<file path="src/rtl/rr_arbiter_16_pkg.sv">
// Shared types and sizes for the 16-way round-robin arbiter.
package rr_arb_pkg;

   localparam int NUM_REQ = 16;
   localparam int IDX_W   = 4;

   typedef enum logic {IDLE, GRANT} rr_state_t;

   typedef logic [IDX_W-1:0] rr_idx_t;

endpackage

</file>
<file path="src/rtl/rr_arbiter_16_if.sv">
// Requester-side bus of the arbiter, plus FSM debug visibility.
// Handshake: req[i] is a level request that must stay high while requester i
// wants the grant; gnt_valid/gnt_idx name the owner, done ends ownership.
interface rr_arbiter_16_if;
   import rr_arb_pkg::*;

   logic [NUM_REQ-1:0] req;
   logic               done;
   logic               gnt_valid;
   rr_idx_t            gnt_idx;
   logic               timeout;
   rr_state_t          dbg_state;
   rr_idx_t            dbg_ptr;

   modport master (
      output req, done,
      input  gnt_valid, gnt_idx, timeout, dbg_state, dbg_ptr
   );

   modport slave (
      input  req, done,
      output gnt_valid, gnt_idx, timeout, dbg_state, dbg_ptr
   );

endinterface

</file>
<file path="src/rtl/rr_arbiter_16_pick16.sv">
// Combinational round-robin pick: first set request at or after ptr, mod 16.
module rr_pick16
   import rr_arb_pkg::*;
(
   input  logic [NUM_REQ-1:0] i_req,
   input  rr_idx_t            i_ptr,
   output rr_idx_t            o_idx,
   output logic               o_any
);

   logic [2*NUM_REQ-1:0] w_dbl;
   logic [NUM_REQ-1:0]   w_rot;
   rr_idx_t              w_first;

   // Rotate so that bit ptr lands at position 0.
   assign w_dbl = {i_req, i_req};
   assign w_rot = w_dbl[i_ptr +: NUM_REQ];

   always_comb begin
      w_first = '0;
      for (int i = NUM_REQ - 1; i >= 0; i--) begin
         if (w_rot[i]) w_first = rr_idx_t'(i);
      end
   end

   assign o_idx = w_first + i_ptr;
   assign o_any = |i_req;

endmodule

</file>
<file path="src/rtl/rr_arbiter_16.sv">
// Round-robin arbiter, 16 requesters, registered grant index with hold timeout.
module rr_arbiter_16
   import rr_arb_pkg::*;
#(
   parameter int MAX_HOLD = 15
) (
   input  logic           clk,
   input  logic           rst_n,
   rr_arbiter_16_if.slave bus
);

   localparam logic [7:0] HOLD_LAST = 8'(MAX_HOLD - 1);
   localparam bit         TMO_EN    = (MAX_HOLD != 0);

   rr_state_t  r_state;
   rr_idx_t    r_ptr;
   rr_idx_t    r_gnt_idx;
   logic       r_gnt_valid;
   logic       r_timeout;
   logic [7:0] r_hold_cnt;

   rr_idx_t    w_pick_idx;
   logic       w_pick_any;

   rr_pick16 u_pick (
      .i_req (bus.req),
      .i_ptr (r_ptr),
      .o_idx (w_pick_idx),
      .o_any (w_pick_any)
   );

   always_ff @(posedge clk) begin
      if (!rst_n) begin
         r_state     <= IDLE;
         r_ptr       <= '0;
         r_gnt_idx   <= '0;
         r_gnt_valid <= 1'b0;
         r_timeout   <= 1'b0;
         r_hold_cnt  <= '0;
      end else begin
         r_timeout <= 1'b0;
         case (r_state)
            IDLE: begin
               if (w_pick_any) begin
                  r_gnt_idx   <= w_pick_idx;
                  r_gnt_valid <= 1'b1;
                  r_hold_cnt  <= '0;
                  r_state     <= GRANT;
               end
            end
            GRANT: begin
               // done and withdrawal outrank the timeout, so no pulse then.
               if (bus.done || !bus.req[r_gnt_idx]) begin
                  r_gnt_valid <= 1'b0;
                  r_ptr       <= r_gnt_idx + 1'b1;
                  r_state     <= IDLE;
               end else if (TMO_EN && (r_hold_cnt == HOLD_LAST)) begin
                  r_gnt_valid <= 1'b0;
                  r_ptr       <= r_gnt_idx + 1'b1;
                  r_timeout   <= 1'b1;
                  r_state     <= IDLE;
               end else if (r_hold_cnt != 8'hFF) begin
                  r_hold_cnt <= r_hold_cnt + 8'd1;
               end
            end
            default: r_state <= IDLE;
         endcase
      end
   end

   assign bus.gnt_valid = r_gnt_valid;
   assign bus.gnt_idx   = r_gnt_idx;
   assign bus.timeout   = r_timeout;
   assign bus.dbg_state = r_state;
   assign bus.dbg_ptr   = r_ptr;

endmodule

</file>
<file path="src/flat_wrapper.sv">
// flat-port wrapper written by rule: the top's interface ports become plain ports
module rr_arbiter_16_flat import rr_arb_pkg::*;
#(
   parameter int MAX_HOLD = 15
)
  (clk, rst_n, bus_req, bus_done, bus_gnt_valid, bus_gnt_idx, bus_timeout, bus_dbg_state, bus_dbg_ptr);
  rr_arbiter_16_if bus_i ();
  input  logic clk;
  input  logic rst_n;
  input wire logic [$bits(bus_i.req)-1:0] bus_req;
  input wire logic [$bits(bus_i.done)-1:0] bus_done;
  output wire logic [$bits(bus_i.gnt_valid)-1:0] bus_gnt_valid;
  output wire logic [$bits(bus_i.gnt_idx)-1:0] bus_gnt_idx;
  output wire logic [$bits(bus_i.timeout)-1:0] bus_timeout;
  output wire logic [$bits(bus_i.dbg_state)-1:0] bus_dbg_state;
  output wire logic [$bits(bus_i.dbg_ptr)-1:0] bus_dbg_ptr;
  assign bus_i.req = bus_req;
  assign bus_i.done = bus_done;
  assign bus_gnt_valid = bus_i.gnt_valid;
  assign bus_gnt_idx = bus_i.gnt_idx;
  assign bus_timeout = bus_i.timeout;
  assign bus_dbg_state = bus_i.dbg_state;
  assign bus_dbg_ptr = bus_i.dbg_ptr;
  rr_arbiter_16 #(.MAX_HOLD(MAX_HOLD)) u_core (.clk(clk), .rst_n(rst_n), .bus(bus_i));
endmodule
</file>
<file path="config.mk">
export PLATFORM = ihp-sg13g2
export DESIGN_NAME = rr_arbiter_16_flat
export DESIGN_NICKNAME = d
export VERILOG_FILES = /design/src/rtl/rr_arbiter_16_pkg.sv /design/src/rtl/rr_arbiter_16_if.sv /design/src/rtl/rr_arbiter_16_pick16.sv /design/src/rtl/rr_arbiter_16.sv /design/src/flat_wrapper.sv
export SDC_FILE = /design/constraint.sdc
export NUM_CORES = 1
export LEC_CHECK = 0
export ABC_AREA = 1
export BUFFER_PORTS_ARGS = -buffer_cell sg13g2_buf_2
export CAP_MARGIN = 20
export CORE_MARGIN = 18
export CORE_UTILIZATION = 55
export CTS_CLUSTER_SIZE = 8
export DETAILED_ROUTE_END_ITERATION = 10
export PLACE_DENSITY = 0.79
export SLEW_MARGIN = 10
export SYNTH_ARGS = -nofsm -noshare
export SYNTH_HDL_FRONTEND = slang
export SYNTH_SLANG_ARGS = --single-unit
</file>
<file path="constraint.sdc">
create_clock -name clk -period 1.8 [get_ports clk]
set_input_delay 0.18 -clock clk [delete_from_list [all_inputs] [get_ports clk]]
set_output_delay 0.18 -clock clk [all_outputs]
set_load 0.03 [all_outputs]
</file>
# --- Word-level counts from Yosys, hierarchy flattened ---
# Cells that the tools add are included.
word_totals:
  latchBits: 0
  input_bits: 19
  output_inout_bits: 11
  memories: 0
  ff_bits: 19
  wordCells: 63
  romBits: 0
  ram_bits: 0
op_classes:
  multipliers: 0
  bitwise_logic: 2
  n_addsub: 3
  reduce_logical: 9
  n_lt_le_gt_ge: 1
  n_eq_ne: 7
  div_mod_pow: 0
  n_shift: 1
  mux: 34
ops:
  columns: ["operator", "count"]
  rows:
  - ["two-way mux 4 bit", 18]
  - ["two-way mux 8 bit", 4]
  - ["variable part select 32 x 5 -> 16 bit", 1]
  - ["one-hot mux 8 bit (2 select lines)", 1]
  - ["OR reduction 16 bit", 1]
  - ["adder 8 x 1 -> 8 bit (second input constant)", 1]
  - ["== test 8 x 4 -> 1 bit (second input constant)", 1]
  - ["two-way mux 1 bit", 8]
  - ["inequality test 2 bit (second input constant)", 4]
  - ["inequality test 8 bit (second input constant)", 1]
  - ["AND reduction 2 bit", 3]
  - ["< comparator 4 x 5 -> 1 bit (second input constant)", 1]
  - ["adder 4 x 1 -> 4 bit (second input constant)", 1]
  - ["adder 4 bit", 1]
  - ["binary-select mux 1 bit (select 4 bit)", 1]
  - ["one-hot mux 1 bit (2 select lines)", 2]
  - ["AND reduction 4 bit", 1]
  - ["inequality test 3 bit (second input constant)", 1]
  - ["OR reduction 3 bit", 1]
  - ["NOT 1 bit", 2]
  - ["nonzero test 2 bit", 1]
  - ["zero test 1 bit", 1]
  - ["logical OR 1 bit", 1]

# --- Depth between registers and ports, before layout ---
depth:
  ltp_word: 18
  depth_mapped: 29
  mapped_depth_nobuf: 28

# --- By module ---
# Synthesis repeated with hierarchy kept, for this count alone.
unflattened:
  cells_unflattened: 386
  hier_area_um2: 4443.5
modules_own_cells:
  columns: ["module", "cells_per_inst", "area_per_inst_um2", "seq_area_each_um2", "n_inst"]
  rows:
  - ["rr_pick16", 217, 2231.7, 0.0, 1]
  - ["rr_arbiter_16", 169, 2211.8, 930.8, 1]

# --- Worst setup path before layout ---
# No wires, ideal clock.
synth_path:
  path_type: "reg2reg"
  startpoint: "reg u_core.r_ptr[1], in the netlist u_core.bus.dbg_ptr[1]"
  endpoint: "reg u_core.r_gnt_idx[3], in the netlist u_core.bus.gnt_idx[3]"
  path_buffers: 2
  arrival_ns: 1.759
  path_slack_ns: -0.078
  setup_time_ns: 0.120
  period_less_slack_ns: 1.878
  path_stages_with_launch: 27
  t_required_ns: 1.680
  path_cell_list: "dfrbpq_1 -> buf_8 -> buf_4 -> nand3_1 -> and2_1 -> nand2_1 -> nand2_2 -> o21ai_1 -> nand2_1 -> nand2_1 -> nand2_1 -> nand2_1 -> nand2_1 -> nand2_1 -> nand2_2 -> nand2_2 -> nand2_2 -> nand2_2 -> nand2_2 -> nand2_2 -> nand4_1 -> nand2_2 -> nand2_2 -> nand2_1 -> nand2_1 -> nand3_1 -> nand2_1"
synth_via:
  elab_chain_cells: 18
synth_rtl:
  columns: ["element", "line_no", "rtl"]
  rows:
  - ["start: declaration", "rr_arbiter_16.sv:16", "rr_idx_t r_ptr;"]
  - ["start signal: assignment", "rr_arbiter_16.sv:55", "r_ptr <= r_gnt_idx + 1'b1;"]
  - ["start signal: assignment", "rr_arbiter_16.sv:59", "r_ptr <= r_gnt_idx + 1'b1;"]
  - ["variable part select 32 x 5 -> 16 bit", "rr_arbiter_16_pick16.sv:17", "assign w_rot = w_dbl[i_ptr +: NUM_REQ];"]
  - ["two-way mux 4 bit (16 in a row)", "rr_arbiter_16_pick16.sv:22", "if (w_rot[i]) w_first = rr_idx_t'(i);"]
  - ["adder 4 bit (*)", "rr_arbiter_16_pick16.sv:26", "assign o_idx = w_first + i_ptr;"]
  - ["end signal: assignment", "rr_arbiter_16.sv:45", "r_gnt_idx <= w_pick_idx;"]
  - ["end: declaration", "rr_arbiter_16.sv:17", "rr_idx_t r_gnt_idx;"]
# Every way passes the cells marked *; elsewhere a longest branch is shown, timed or not.
# A chain may end at the register's enable or synchronous reset.

# --- Worst setup path after layout ---
layout_path:
  startpoint: "reg u_core.r_ptr[0], in the netlist u_core.bus.dbg_ptr[0]"
  endpoint: "reg u_core.r_gnt_idx[2], in the netlist u_core.bus.gnt_idx[2]"
# Same word-level chain as after synthesis.

==> metrics.txt <==
number of global-route vias before repair between 2000 and 3000; post-layout instance area 5193 um2; Die Y 120.5 um; IO Pins 30; CP Class register to register; Routed wire per std cell approximately 19 um; Nets 530; most common cell after layout, fill and taps aside buf_1; GRT overflow 0; Die W approximately 120 um; post-synthesis cell type count 27; Tmin final a little over 2 ns; arrival time of the worst setup path 2.13 ns; commonest non-fill, non-tap cells in the layout 102 x buf_1, 85 x nand3_1, 58 x nand2_1, 36 x buf_2; core area 6985 um2; final setup vio count 4; power consumption 2.668 mW; Critical-path top delay cell dfrbpq_2; maximum capacitance violations 0; skew final roughly 0.0042 ns; global-route wire length before repair 15.43 mm; Max clock buf depth 2; Relative slew margins 91.72%; Root Driver buf_4; PnR worst setup slack -0.2567 ns; clk slew on worst S/H paths 0.04 ns; hold buffers post-CTS 0; Crit. End Element register; slowest stage delay, CP 0.24 ns; DR iter-0 viols 143; final slew viol count 0; DRT Pass-1 Iters 4; Tap Cells 0; CTS buffer count 5; detailed-route via count 2882; sequential fraction of the synthesis area 23.70%; final WL 9.517 mm; row count 22; Slew @ Worst Pin roughly 0.21 ns; mapped cell area 3928 um2; Peak VDD IR 9.865 mV; fraction of layout cells with a size suffix above 1 17.97%; total track usage 9.165%; Skew-Pair Late Insertion Delay 0.19 ns; Final TNS setup -0.7412 ns; Lkg Pwr 139.6 nW; Area after DPL between 4000 and 5000 um2; status finished with violations; CP Data Required Time around 1.9 ns; period utilisation layout 114.3%; Max Freq slightly below 500 MHz; starting density of the core between 50% and 60%; largest net degree at the start of global routing 9; dpl hpwl 7.996 mm; P&R area growth vs syn 32.19%; RSZ-0062 raised after global routing true; H-tree depth 2; number of routed nets with antenna violations 0; Cells after Synth 358; power per cell area 513.8 nW/um2; RePlAce Congestion 0.4767; final core occ 74.34%; Max FO, Critical Path 6; pins over their fanout limit 0; residual DRC count 0; Port Buffers 29; vias per cell 5.629; Cell Chain, Critical Path buf_2 > nand2_1 > nand3_1 > buf_1 > nand3_1 > nand2_1 > o21ai_1 > nand2_1 > a21oi_2 > o21ai_1 > nand2_1 > nand2_2 > nand3_1 > nor2b_2 > nand4_1 > nand2_2 > nand2_2 > buf_1 > nand2_2 > o21ai_1; initial antenna violation count 0; failing checks negative setup slack; Synth Warn # 1; total die area about 15000 um2; Diodes inserted 0; Worst Setup Start Kind register; HP Class primary input to register; Mapped Avg Cell Area around 11 um2; CTS sink count 19; Final Hold Vio Count 0; #FFs+latches synth 19; CTS tree done
## stage by stage
stage | hold slack [ns] | worst slack, ns | cells
floorplan | 0.2662 | 0.0001540 | 376
global placement | 0.2852 | -0.05633 | 501
detailed placement | 0.2895 | -0.1801 | 501
CTS | 0.1891 | -0.1728 | 509
global route | 0.1922 | -0.4341 | 512
finish | 0.1925 | -0.2567 | 512
## path summary, 6_finish.rpt
kind	start	end	slack (ns)	cells after the start
worst max-delay path	u_core.bus.dbg_ptr[0]	u_core.bus.gnt_idx[2]	-0.26	20
worst min-delay path	bus_done	u_core.bus.timeout	0.19	3
worst max register to register	u_core.bus.dbg_ptr[0]	u_core.bus.gnt_idx[2]	-0.26	20
worst min register to register	u_core.bus.gnt_valid	u_core.bus.gnt_valid	0.30	2
## per-layer routing
metal,global-route usage (%),vias up,wire [um]
Metal5,0,-,0
Metal4,0.1656,0,726
Metal3,13.10,124,3776
Metal2,24.87,1252,5014
Metal1,-,1506,-
## power breakdown
| group | switching [mW] | internal [mW] |
|---|---|---|
| Sequential | 0.0649 | 0.662 |
| Clock | 0.0997 | 0.116 |
| Combinational | 0.971 | 0.754 |
## layout make-up
class / count / area [um2]
fill: 366 / 1793
inverter: 34 / 196.0
tie: 19 / 137.9
sequential: 19 / 934.4
multi-input combinational: 289 / 2633
clock inverter: 1 / 5.443
timing repair buffer: 143 / 1199
clock buffer: 7 / 87.09
## worst max-delay path, delay by kind of cell (launching register included)
kind | cells | cell delay (ns)
flops | 1 | 0.24
compound gates | 4 | 0.37
buf+inv | 3 | 0.31
simple gates | 13 | 1.02
## state kept, by name (all words and copies together) (netlist names)
register,count
u_core.bus.dbg_state,1
u_core.r_hold_cnt,8
u_core.bus.gnt_idx,4
u_core.bus.dbg_ptr,4
u_core.bus.timeout,1
u_core.bus.gnt_valid,1
## synthesized netlist by cell type
cell type	n	area, um2
a21o_1	1	12.70
a21oi_1	28	254.0
and2_1	11	99.79
and3_1	1	12.70
buf_1	7	50.80
buf_16	1	45.36
buf_2	1	9.072
buf_4	3	43.55
buf_8	3	70.76
dfrbpq_1	19	930.8
inv_1	31	168.7
inv_2	2	14.52
inv_4	1	10.89
mux2_1	2	36.29
nand2_1	70	508.0
nand2_2	19	206.8
nand2b_1	7	63.50
nand3_1	85	771.1
nand3b_1	1	12.70
nand4_1	5	54.43
nor2_1	16	116.1
nor2b_2	2	25.40
nor3_1	3	27.22
nor4_1	5	54.43
o21ai_1	29	263.1
tiehi	1	7.258
xnor2_1	4	58.06
## kinds of logic after synthesis
family                    share of synthesized area, %
xor gates and xnor gates                         1.478
AOI/OAI and AO/OA                                13.49
DFF                                              23.70
and+or+nand+nor                                  49.70
other                                           0.1848
buffers and inverters                            10.53
muxes                                           0.9238
## timing repair
action / CTS / global route
hold endpoints to repair: 0 / 0
setup endpoints to repair: 4 / 11
cloned: 0 / 0
setup buffers: 0 / 3
pin swaps: 0 / 14
resized for setup: 1 / 21
Note: power is estimated with default switching activity, not from simulation.
